===== src/rtl/hysteretic_range_classifier.sv =====
// Quartile range classifier with hysteresis bands and a debounce counter.
// The committed class only moves after SETTLE consecutive qualifying valid samples.
module hysteretic_range_classifier #(
  parameter int N      = 8,
  parameter int HYST   = 4,
  parameter int SETTLE = 3
) (
  input  logic         clk,
  input  logic         rst,
  input  logic         in_valid,
  input  logic [N-1:0] number,
  output logic [1:0]   out_bits,
  output logic         out_valid,
  output logic         changed
);

  localparam int CW = $clog2(SETTLE + 1);
  localparam logic [N:0] HYST_X = (N+1)'(HYST);
  localparam logic [N:0] MAX_X  = {1'b0, {N{1'b1}}};

  logic [1:0]    class_q, class_d;
  logic          valid_q, valid_d;
  logic          changed_q, changed_d;
  logic [1:0]    cand_q, cand_d;
  logic [CW-1:0] count_q, count_d;

  logic [N:0]    numX, sumX, lowX, highX;
  logic [1:0]    upClass, downClass, rawClass, target;
  logic [CW-1:0] bumped;

  // Saturating +/-HYST in N+1 bits so neither side wraps around.
  always_comb begin
    numX      = {1'b0, number};
    sumX      = numX + HYST_X;
    lowX      = (numX < HYST_X) ? '0 : (numX - HYST_X);
    highX     = (sumX > MAX_X) ? MAX_X : sumX;
    upClass   = 2'(lowX >> (N - 2));
    downClass = 2'(highX >> (N - 2));
    rawClass  = 2'(numX >> (N - 2));
    if (upClass > class_q) begin
      target = upClass;
    end else if (downClass < class_q) begin
      target = downClass;
    end else begin
      target = class_q;
    end
  end

  always_comb begin
    class_d   = class_q;
    valid_d   = valid_q;
    changed_d = 1'b0;
    cand_d    = cand_q;
    count_d   = count_q;
    bumped    = '0;
    if (in_valid) begin
      if (!valid_q) begin
        class_d   = rawClass;
        valid_d   = 1'b1;
        changed_d = 1'b1;
        cand_d    = rawClass;
        count_d   = '0;
      end else if (target == class_q) begin
        cand_d  = class_q;
        count_d = '0;
      end else begin
        // A new direction restarts the streak; the same one extends it.
        bumped = (target != cand_q) ? CW'(1) : (count_q + CW'(1));
        cand_d = target;
        if (bumped == CW'(SETTLE)) begin
          class_d   = target;
          count_d   = '0;
          changed_d = 1'b1;
        end else begin
          count_d = bumped;
        end
      end
    end
  end

  always_ff @(posedge clk) begin
    if (rst) begin
      class_q   <= '0;
      valid_q   <= 1'b0;
      changed_q <= 1'b0;
      cand_q    <= '0;
      count_q   <= '0;
    end else begin
      class_q   <= class_d;
      valid_q   <= valid_d;
      changed_q <= changed_d;
      cand_q    <= cand_d;
      count_q   <= count_d;
    end
  end

  assign out_bits  = class_q;
  assign out_valid = valid_q;
  assign changed   = changed_q;

endmodule


===== config.mk =====
export PLATFORM = ihp-sg13g2
export DESIGN_NAME = hysteretic_range_classifier
export DESIGN_NICKNAME = d
export VERILOG_FILES = /design/src/rtl/hysteretic_range_classifier.sv
export SDC_FILE = /design/constraint.sdc
export NUM_CORES = 1
export LEC_CHECK = 0
export ABC_AREA = 1
export BUFFER_PORTS_ARGS = -buffer_cell sg13g2_buf_2
export CAP_MARGIN = 25
export CORE_AREA = 18 18 81 84
export DETAILED_ROUTE_END_ITERATION = 12
export DIE_AREA = 0 0 99 102
export HOLD_SLACK_MARGIN = 0.15
export PLACE_DENSITY_LB_ADDON = 0.05
export SYNTH_ARGS = -nofsm -noshare
export SYNTH_HDL_FRONTEND = slang
export SYNTH_SLANG_ARGS = --single-unit

===== constraint.sdc =====
create_clock -name clk -period 1.5 [get_ports clk]
set_input_delay 0.225 -clock clk [delete_from_list [all_inputs] [get_ports clk]]
set_output_delay 0.225 -clock clk [all_outputs]
set_load 0.005 [all_outputs]

==> results of run 1 <==
## state kept, by name, summed over array words and instances, names as in the netlist
| register | flops |
|---|---|
| count_q | 2 |
| out_valid | 1 |
| changed | 1 |
| out_bits | 2 |
| cand_q | 2 |
## final cells by class
type | count | area, um^2 | share of cell area, %
repair buffers | 18 | 152 | 11.1
multi-input cells | 70 | 660 | 48.3
tie cells | 8 | 58.1 | 4.24
flip-flops and latches | 8 | 392 | 28.6
inverters | 14 | 78.0 | 5.70
clock buffers | 3 | 27.2 | 1.99
## path summary, 6_finish.rpt
| check | start | to | slack, ps |
|---|---|---|---|
| max reg2reg | out_bits[1] | out_bits[0] | 210 |
| min reg2reg | count_q[1] | count_q[1] | 330 |
| max | number[5] | out_bits[0] | 150 |
| min | rst | out_valid | 220 |
## cell families (layout without fill, tap and decap cells)
family | count (synthesis) | in the layout | synth area share (%)
compound gates | 14 | 14 | 11.4
xor+xnor | 2 | 2 | 2.53
buf+inv | 15 | 35 | 8.06
flops | 8 | 8 | 34.1
other cells | 1 | 8 | 0.632
simple gates | 54 | 54 | 43.3
## cell usage after synthesis (2+ instances only)
cell	n	area [um^2]
xnor2_1	2	29.0
nand2_1	17	123
nor2_1	5	36.3
nand3_1	6	54.4
nand2_2	16	174
nor2b_1	2	18.1
inv_1	13	70.8
nand4_1	2	21.8
dfrbpq_1	8	392
o21ai_1	7	63.5
nor2_2	4	43.5
a21oi_1	6	54.4
## power breakdown
group | switching (uW) | internal, uW
logic | 59.6 | 42.6
clock network | 44.0 | 39.5
registers | 7.45 | 302
## what timing repair did
action	4_1_cts	5_1_grt
setup buffers	0	2
resized for setup	0	1
endpoints found under the setup margin	0	2
## metrics by stage
step	TNS (ps)	total power [uW]	util [%]	worst slack [ps]
floorplan	0	381	-	233
global placement	-3.28	412	33.0	-3.28
detailed placement	-37.5	412	33.0	-21.2
CTS	0	497	33.7	132
global route	-1.61	523	34.1	-1.61
finish	0	495	34.1	151
## metal layers
metal,global-route usage [%],share of wire (%),vias up
Metal1,-,-,347
Metal2,8.74,57,261
Metal3,4.53,41,6
Metal4,0,1.4,0
Metal5,0,0,-
## critical path: cells and delay by family
family | cells | cell delay, ps
AO/OA/AOI/OAI | 1 | 90
XOR/XNOR | 1 | 120
buffers and inverters | 1 | 70
AND/OR/NAND/NOR | 15 | 860
==> results.md, run 1 <==
* Die Y-Extent at 102 um
* First DRT Iteration DRCs at 41
* Syn. warnings at 1
* Most common cell after layout, fill and taps aside: nand2_2
* IO Port Bufs at 12
* Post-DP HPWL at 1720 um
* Placed insts at 116
* TritonCTS clock tree: built
* Clock skew at 0.756 ps
* Total number of vias at 614
* Initial antenna violation count at 0
* Syn avg cell area at 12.2 um^2
* Crit-path most repeated cell: nand2_2
* Largest net degree at the start of global routing at 9
* Leak Pwr at 0.168 uW
* DRT antenna net count at 0
* Status: complete, no violations
* Synth Cell Area at 0.00115 mm^2
* WHS at 221 ps
* Placement Rows at 17
* Drt wl/cell at 16.9 um
* Critical path's largest stage delay at 120 ps
* Max-fanout violation count at 0
* Vias per std cell at 5.07
* Post-cts hold buffer count at 0
* Core Box Area at 0.00401 mm^2
* Hold Path Depth at 2
* Kind of start point of the critical path: input port
* Cell area after layout at 0.00137 mm^2
* Main synth FF type: dfrbpq_1
* Critical path peak fanout at 3
* Fill cells at 283
* GR Overflow Total at 0
* Share of cells above drive strength 1 at 31.4%
* DR pass1 iterations at 4
* CTS root buffer: buf_2
* Tcrit/Tclk final at 90.0%
* Crit path cell chain: buf_2 > nor2_2 > nand2_1 > nand2_2 > nand2_1 > nand2_1 > nand2_2 > nand2_2 > o21ai_1 > xnor2_1 > nand2_2 > nor2_2 > nand2_2 > nand2_2 > nand2_2 > nand2_1 > nand2_1 > nor2b_1
* Metal2 wire length at 1170 um
* RD Place Congestion at 0.456
* Nets@finish at 134
* WP data arrival at 1380 ps
* Min cycle time layout at 1350 ps
* CP Class: input port to flop
* DIE AREA at 0.0101 mm^2
* Most frequent cells in the layout: nand2_2 (17), nand2_1 (16), buf_2 (15)
* Crit. End Element: flop
* Area after DPL at 0.00132 mm^2
* Final setup fails at 0
* Synth-to-Final Area Change at 19.1%
* Hold Path Class: input port to flop
* Final Max Tran Viols at 0
* Vias in the first global route at 651
* Ant diodes at 0
* # IOs at 15
* Total length of routed Metal3 wires at 844 um
* Clock latency on the worst-skew pair at 150 ps
* RSZ-0062 raised after global routing: yes
* DRC at 0
* Routed WL at 2050 um
* Clock sink total at 8
* CP max stage cell: xnor2_1
* Initial Util at 28.6%
* Die Wd at 99 um
* Sequential share of the synthesized area at 34.1%
* Final Hold Fails at 0
* H-tree Lvls at 1
* Max IR drop VDD at 0.00237 V
* Tap cell count at 0
* Clock transition at the registers of the reported paths at 50 ps
* Netlist cell types at 18
* Reg2reg path depth at 14
* Worst Tran Pin Value at 179 ps
* Maxcap violations at 0
* P per Cell Area at 362 mW/mm^2
* Routed wl Metal4 at 29 um
* Max frequency at 741 MHz
* GR Util All Layers at 3.21%
* CTS Buffer Depth at 2
* FF+latch count, synth at 8
* TritonCTS Buffers at 3
* First-pass GRT wire length at 3610 um
* Non-filler cells in the finished layout at 121
* Relative slew slack at 92.9%
* Post-Syn Instances at 94
* Required time worst endpoint at 1530 ps
Note: power is estimated with default switching activity, not from simulation.
==> run 2: changes to the inputs <==
Settings changed: GPL_TIMING_DRIVEN from default to 0, SLEW_MARGIN from default to 30.
==> results.md, run 2 (synthesis gave the netlist of run 1 again) <==
* Synth-to-Final Area Change at 16.1%
* Crit-path most repeated cell: nand2_2
* Post-DP HPWL at 1740 um (+1.4%)
* Clock sink total at 8 (unchanged)
* CP Class: input port to flop
* Die Wd at 99 um (unchanged)
* Non-filler cells in the finished layout at 116 (-4.1%)
* Critical path endpoint: out_bits[0]
* Register-to-Register Setup Slack at 210 ps (about the same)
* Clock skew at 0.190 ps (-0.567 ps)
* DIE AREA at 0.0101 mm^2 (unchanged)
* Hold Path Class: input port to flop
* Final setup fails at 0 (unchanged)
* Max IR drop VDD at 0.00257 V (+8.6%)
* TritonCTS clock tree: built
* DR pass1 iterations at 4 (unchanged)
* WHS at 210 ps (-10.9 ps)
* TritonCTS Buffers at 3 (unchanged)
* WP data arrival at 1390 ps (about the same)
* RSZ-0062 raised after global routing: no
* Most frequent cells in the layout: nand2_1 (17), nand2_2 (16), buf_2 (14)
* Final Hold Fails at 0 (unchanged)
* Internal power consumption at 381 uW (-0.80%)
* Ant diodes at 0 (unchanged)
* Initial Util at 28.6% (unchanged)
* Reg power frac at 62.8% (+0.3 points)
* Worst R2R Start: out_bits[1]
* Status: complete, no violations
* Max frequency at 740 MHz (-0.18%)
* Switching power total at 112 uW (+1.2%)
* Post-cts sizing count at 0 (unchanged)
* Critical path peak fanout at 3 (unchanged)
* GR Util All Layers at 3.04% (-0.18 points)
* Crit. End Element: flop
* Relative slew slack at 93.1% (+0.19 points)
* Min cycle time layout at 1350 ps (+2.44 ps)
* Clock latency on the worst-skew pair at 150 ps (about the same)
* Vias in the first global route at 597 (-8.3%)
* CTS Buffer Depth at 2 (unchanged)
* CP max stage cell: xnor2_1
* IO Port Bufs at 11 (-1)
* Setup Buffers After CTS at 0 (unchanged)
* Vias per std cell at 4.97 (-2.0%)
* Drt wl/cell at 17.4 um (+2.9%)
* Worst Tran Pin Value at 174 ps (-4.83 ps)
* Most common cell after layout, fill and taps aside: nand2_1
* Clk pwr share at 17.7% (+0.8 points)
* CTS root buffer: buf_2
* Post-cts hold buffer count at 0 (unchanged)
* DRC at 0 (unchanged)
* Total number of vias at 577 (-6.0%)
* First-pass GRT wire length at 3300 um (-8.6%)
* Placement Rows at 17 (unchanged)
* First DRT Iteration DRCs at 15 (-63%)
* DRT antenna net count at 0 (unchanged)
* Leak Pwr at 0.169 uW (+0.42%)
* H-tree Lvls at 1 (unchanged)
* Die Y-Extent at 102 um (unchanged)
* Share of cells above drive strength 1 at 31.9% (+0.49 points)
* Crit path cell chain: buf_2 > nor2_2 > nand4_1 > nand2_1 > nand2_1 > nand2_2 > nand2_2 > o21ai_1 > xnor2_1 > nand2_2 > nor2_2 > nand2_2 > nand2_2 > nand2_2 > nand2_1 > nand2_1 > nor2b_1
* Max-fanout violation count at 0 (unchanged)
* Routed WL at 2020 um (-1.4%)
* Final Max Tran Viols at 0 (unchanged)
* Kind of start point of the critical path: input port
* Comb pwr share at 19.6% (-1.0 points)
* Nets@finish at 129 (-3.7%)
* Core Box Area at 0.00401 mm^2 (unchanged)
* TNS Setup at 0 ps (unchanged)
* RD Place Congestion at 0.455 (-0.20%)
* Tap cell count at 0 (unchanged)
* Critical path's largest stage delay at 140 ps (+20 ps)
* Reg2reg path depth at 14 (unchanged)
* Required time worst endpoint at 1540 ps (about the same)
* Reg2reg end: out_bits[0]
* Switching share of power at 22.8% (+0.35 points)
* GR Overflow Total at 0 (unchanged)
* Initial antenna violation count at 0 (unchanged)
* Placed insts at 113 (-2.6%)
* Setup crit start: number[2]
* Tcrit/Tclk final at 90.1% (+0.16 points)
* Clock transition at the registers of the reported paths at 50 ps (about the same)
* # IOs at 15 (unchanged)
* Largest net degree at the start of global routing at 9 (unchanged)
* P per Cell Area at 370 mW/mm^2 (+2.2%)
* Maxcap violations at 0 (unchanged)
[run 2: cell types whose count changed in the layout (fill, tap and decap cells not counted)]
cell,delta
buf_1,-5
buf_2,-1
buf_4,+1
nand2_1,+1
nand2_2,-1
[run 2: worst min-delay path by stage]
stage               start    endpoint  slack, ps  depth (start not counted)
2_1_floorplan         rst  count_q[0]        280                          1
3_3_place_gp   count_q[1]  count_q[1]        310                          2
3_5_place_dp   count_q[1]  count_q[1]        320                          2
4_1_cts               rst  count_q[0]        210                          2
5_1_grt               rst  count_q[0]        200                          2
6_report              rst  count_q[1]        210                          2
[run 2: per-layer routing]
layer   track usage (%)  part of all wire (%)  wire (um)  up-vias
Metal5                0                     0          0        -
Metal4                0                  0.50         10        0
Metal3             4.01                    39        790        2
Metal2             8.60                    60       1220      239
Metal1                -                     -          -      336
[run 2: power groups by stage]
| stage | clock network [uW] | registers, uW | logic (uW) |
|---|---|---|---|
| after floorplan | 0 | 312 | 69.0 |
| final | 87.2 | 310 | 96.5 |
| after CTS | 90.2 | 310 | 98.1 |
| after global routing | 103 | 310 | 110 |
| after global placement | 0 | 314 | 96.5 |
| after detailed placement | 0 | 314 | 97.7 |
[run 2: area by class of cell]
cell class	count	area [um^2]
multi-input combinational	70	657
buffer	1	14.5
tie	8	58.1
timing repair buffer	12	107
fill	287	2680
clock buffer	3	27.2
sequential	8	392
inverter	14	78.0
[run 2: critical path, delay by kind of cell]
family,cells,cell delay (ps)
simple gates,14,890
xor+xnor,1,140
compound gates,1,80
buf+inv,1,60
[run 2: per-stage QoR]
stage | setup slack (ps) | instance area [um^2] | power (uW) | utilization [%]
floorplan | 233 | 1200 | 381 | -
global placement | -13.2 | 1300 | 410 | 32.4
detailed placement | -14.4 | 1310 | 412 | 32.6
CTS | 147 | 1330 | 498 | 33.3
global route | 16.4 | 1330 | 523 | 33.3
finish | 148 | 1330 | 493 | 33.3
==> run 3: changes to the inputs <==
Settings changed: CTS_BUF_LIST from default to sg13g2_buf_4 sg13g2_buf_8.
Clock period 1.5 ns to 1.25 ns, I/O delays scaled along.
==> results.md, run 3 (synthesis gave the netlist of run 1 again) <==
* Status: finished, violations left
* Violated checks: setup timing
* Post-DP HPWL at 1740 um (unchanged)
* Maxcap violations at 0 (unchanged)
* Core Box Area at 0.00401 mm^2 (unchanged)
* Drt wl/cell at 17.5 um (+0.73%)
* Total number of vias at 601 (+4.2%)
* CTS root buffer: buf_4
* Hold Path Class: input port to flop
* Share of cells above drive strength 1 at 36.9% (+5.0 points)
* Min cycle time layout at 1260 ps
* Final Hold Fails at 0 (unchanged)
* TritonCTS Buffers at 3 (unchanged)
* Most common cell after layout, fill and taps aside: nand2_2
* Final Max Tran Viols at 0 (unchanged)
* DRC at 0 (unchanged)
* Kind of start point of the critical path: input port
* Vias per std cell at 4.93 (-0.96%)
* GR Util All Layers at 3.15% (+0.11 points)
* Max-fanout violation count at 0 (unchanged)
* Fill cells at 280 (-2.4%)
* GR Overflow Total at 0 (unchanged)
* Leak Pwr at 0.161 uW (-4.4%)
* Non-filler cells in the finished layout at 122 (+5.2%)
* Max frequency at 792 MHz
* First DRT Iteration DRCs at 32 (+17)
* DR pass1 iterations at 3 (-1)
* Die Wd at 99 um (unchanged)
* Register area at 392 um^2 (unchanged)
* TNS Setup at -19.9 ps (-19.9 ps)
* Switching power total at 143 uW (+28%)
* DRT antenna net count at 0 (unchanged)
* Routed WL at 2140 um (+5.9%)
* Setup WS post-layout at -12.0 ps (-160 ps)
* Multi-input logic area at 679 um^2 (+3.3%)
* IO Port Bufs at 11 (unchanged)
* Initial Util at 28.6% (unchanged)
* Hold Path Depth at 2 (unchanged)
* CP Class: input port to flop
* Comb pwr share at 21.5% (+1.9 points)
* Relative slew slack at 93.6% (+0.53 points)
* Ant diodes at 0 (unchanged)
* Tap cell count at 0 (unchanged)
* Placed insts at 113 (unchanged)
* Max IR drop VDD at 0.00284 V (+11%)
* Critical path peak fanout at 3 (unchanged)
* Tcrit/Tclk final at 101%
* Die Y-Extent at 102 um (unchanged)
* Cell area after layout at 0.00152 mm^2 (+14%)
* Clock skew at 0.698 ps (+0.509 ps)
* Clock transition at the registers of the reported paths at 40 ps (about the same)
* Initial antenna violation count at 0 (unchanged)
* P per Cell Area at 436 mW/mm^2 (+18%)
* Area after DPL at 0.00131 mm^2 (unchanged)
* Crit. End Element: flop
* Clk pwr share at 22.3% (+4.6 points)
* First-pass GRT wire length at 3460 um (+4.8%)
* Placement Rows at 17 (unchanged)
* WP data arrival at 1310 ps (-80 ps)
* # IOs at 15 (unchanged)
* DIE AREA at 0.0101 mm^2 (unchanged)
* Switching share of power at 21.6% (-1.2 points)
* Synth-to-Final Area Change at 32.4%
* RD Place Congestion at 0.455 (unchanged)
* Core Util, Final at 37.9% (+4.7 points)
* Worst Tran Pin Value at 161 ps (-13.4 ps)
* Reg power frac at 56.2% (-6.6 points)
* Most frequent cells in the layout: nand2_2 (20), nand2_1 (13), inv_1 (11)
* RSZ-0062 raised after global routing: yes
* Vias in the first global route at 622 (+4.2%)
* Nets@finish at 135 (+4.7%)
* H-tree Lvls at 1 (unchanged)
* Largest net degree at the start of global routing at 9 (unchanged)
* TritonCTS clock tree: built
* Required time worst endpoint at 1300 ps (-240 ps)
* CTS Buffer Depth at 2 (unchanged)
* Clock latency on the worst-skew pair at 160 ps (about the same)
* Internal power consumption at 520 uW (+37%)
* Clock sink total at 8 (unchanged)
* Final setup fails at 2 (+2)
* Reg2reg path depth at 14 (unchanged)
-- run 3: cell type report --
| type | instances | share of cell area, % |
|---|---|---|
| tie | 8 | 3.82 |
| clock buffer | 3 | 2.86 |
| multi-input combinational | 70 | 44.6 |
| sequential | 8 | 25.8 |
| inverter | 14 | 5.37 |
| timing repair buffer | 18 | 16.6 |
| buffer | 1 | 0.955 |
-- run 3: metrics by stage --
step	total power (uW)	worst slack, ps	hold WS, ps
final	664	-12.0	173
after global routing	702	-148	175
after CTS	661	-41.8	172
after detailed placement	494	-227	316
after global placement	493	-226	313
after floorplan	457	20.6	240
-- run 3: per-layer routing --
metal   vias up  GRT usage (%)  wire [um]
Metal3        4           4.09        801
Metal2      246           9.03       1320
Metal5        -              0          0
Metal1      351              -          -
Metal4        0              0         18
-- run 3: power by group through the flow --
stage	Combinational, uW	Clock [uW]	Sequential, uW
global route	161	167	375
finish	142	148	373
detailed placement	117	0	377
global placement	116	0	377
floorplan	82.9	0	374
CTS	136	151	373
-- run 3: path summary, 6_finish.rpt --
| check | from | to | slack, ps |
|---|---|---|---|
| setup reg to reg | out_bits[0] | out_bits[0] | 20 |
| hold reg to reg | count_q[1] | count_q[1] | 330 |
| setup / recovery | number[3] | out_bits[0] | -10 |
| hold / removal | rst | count_q[1] | 170 |
-- run 3: what timing repair did --
| item | in CTS | in global routing |
|---|---|---|
| endpoints found under the setup margin | 2 | 5 |
| resized for setup | 8 | 6 |
| setup buffers | 5 | 3 |
| hold buffers | 0 | 0 |
| pin swaps | 7 | 14 |
-- run 3: critical path, cell delays in order --
cell     delay [ps]
buf_16           60
nor2_2           70
nand4_1         140
nand2_2          60
nand2_2          50
nand2_2          50
nand2_2          40
o21ai_1          70
xnor2_1         130
nand2_2          80
nor2_2           70
nand2_2          60
nand2_2          50
nand2_2          70
nand2_2          40
nand2_2          40
nor2b_1          50
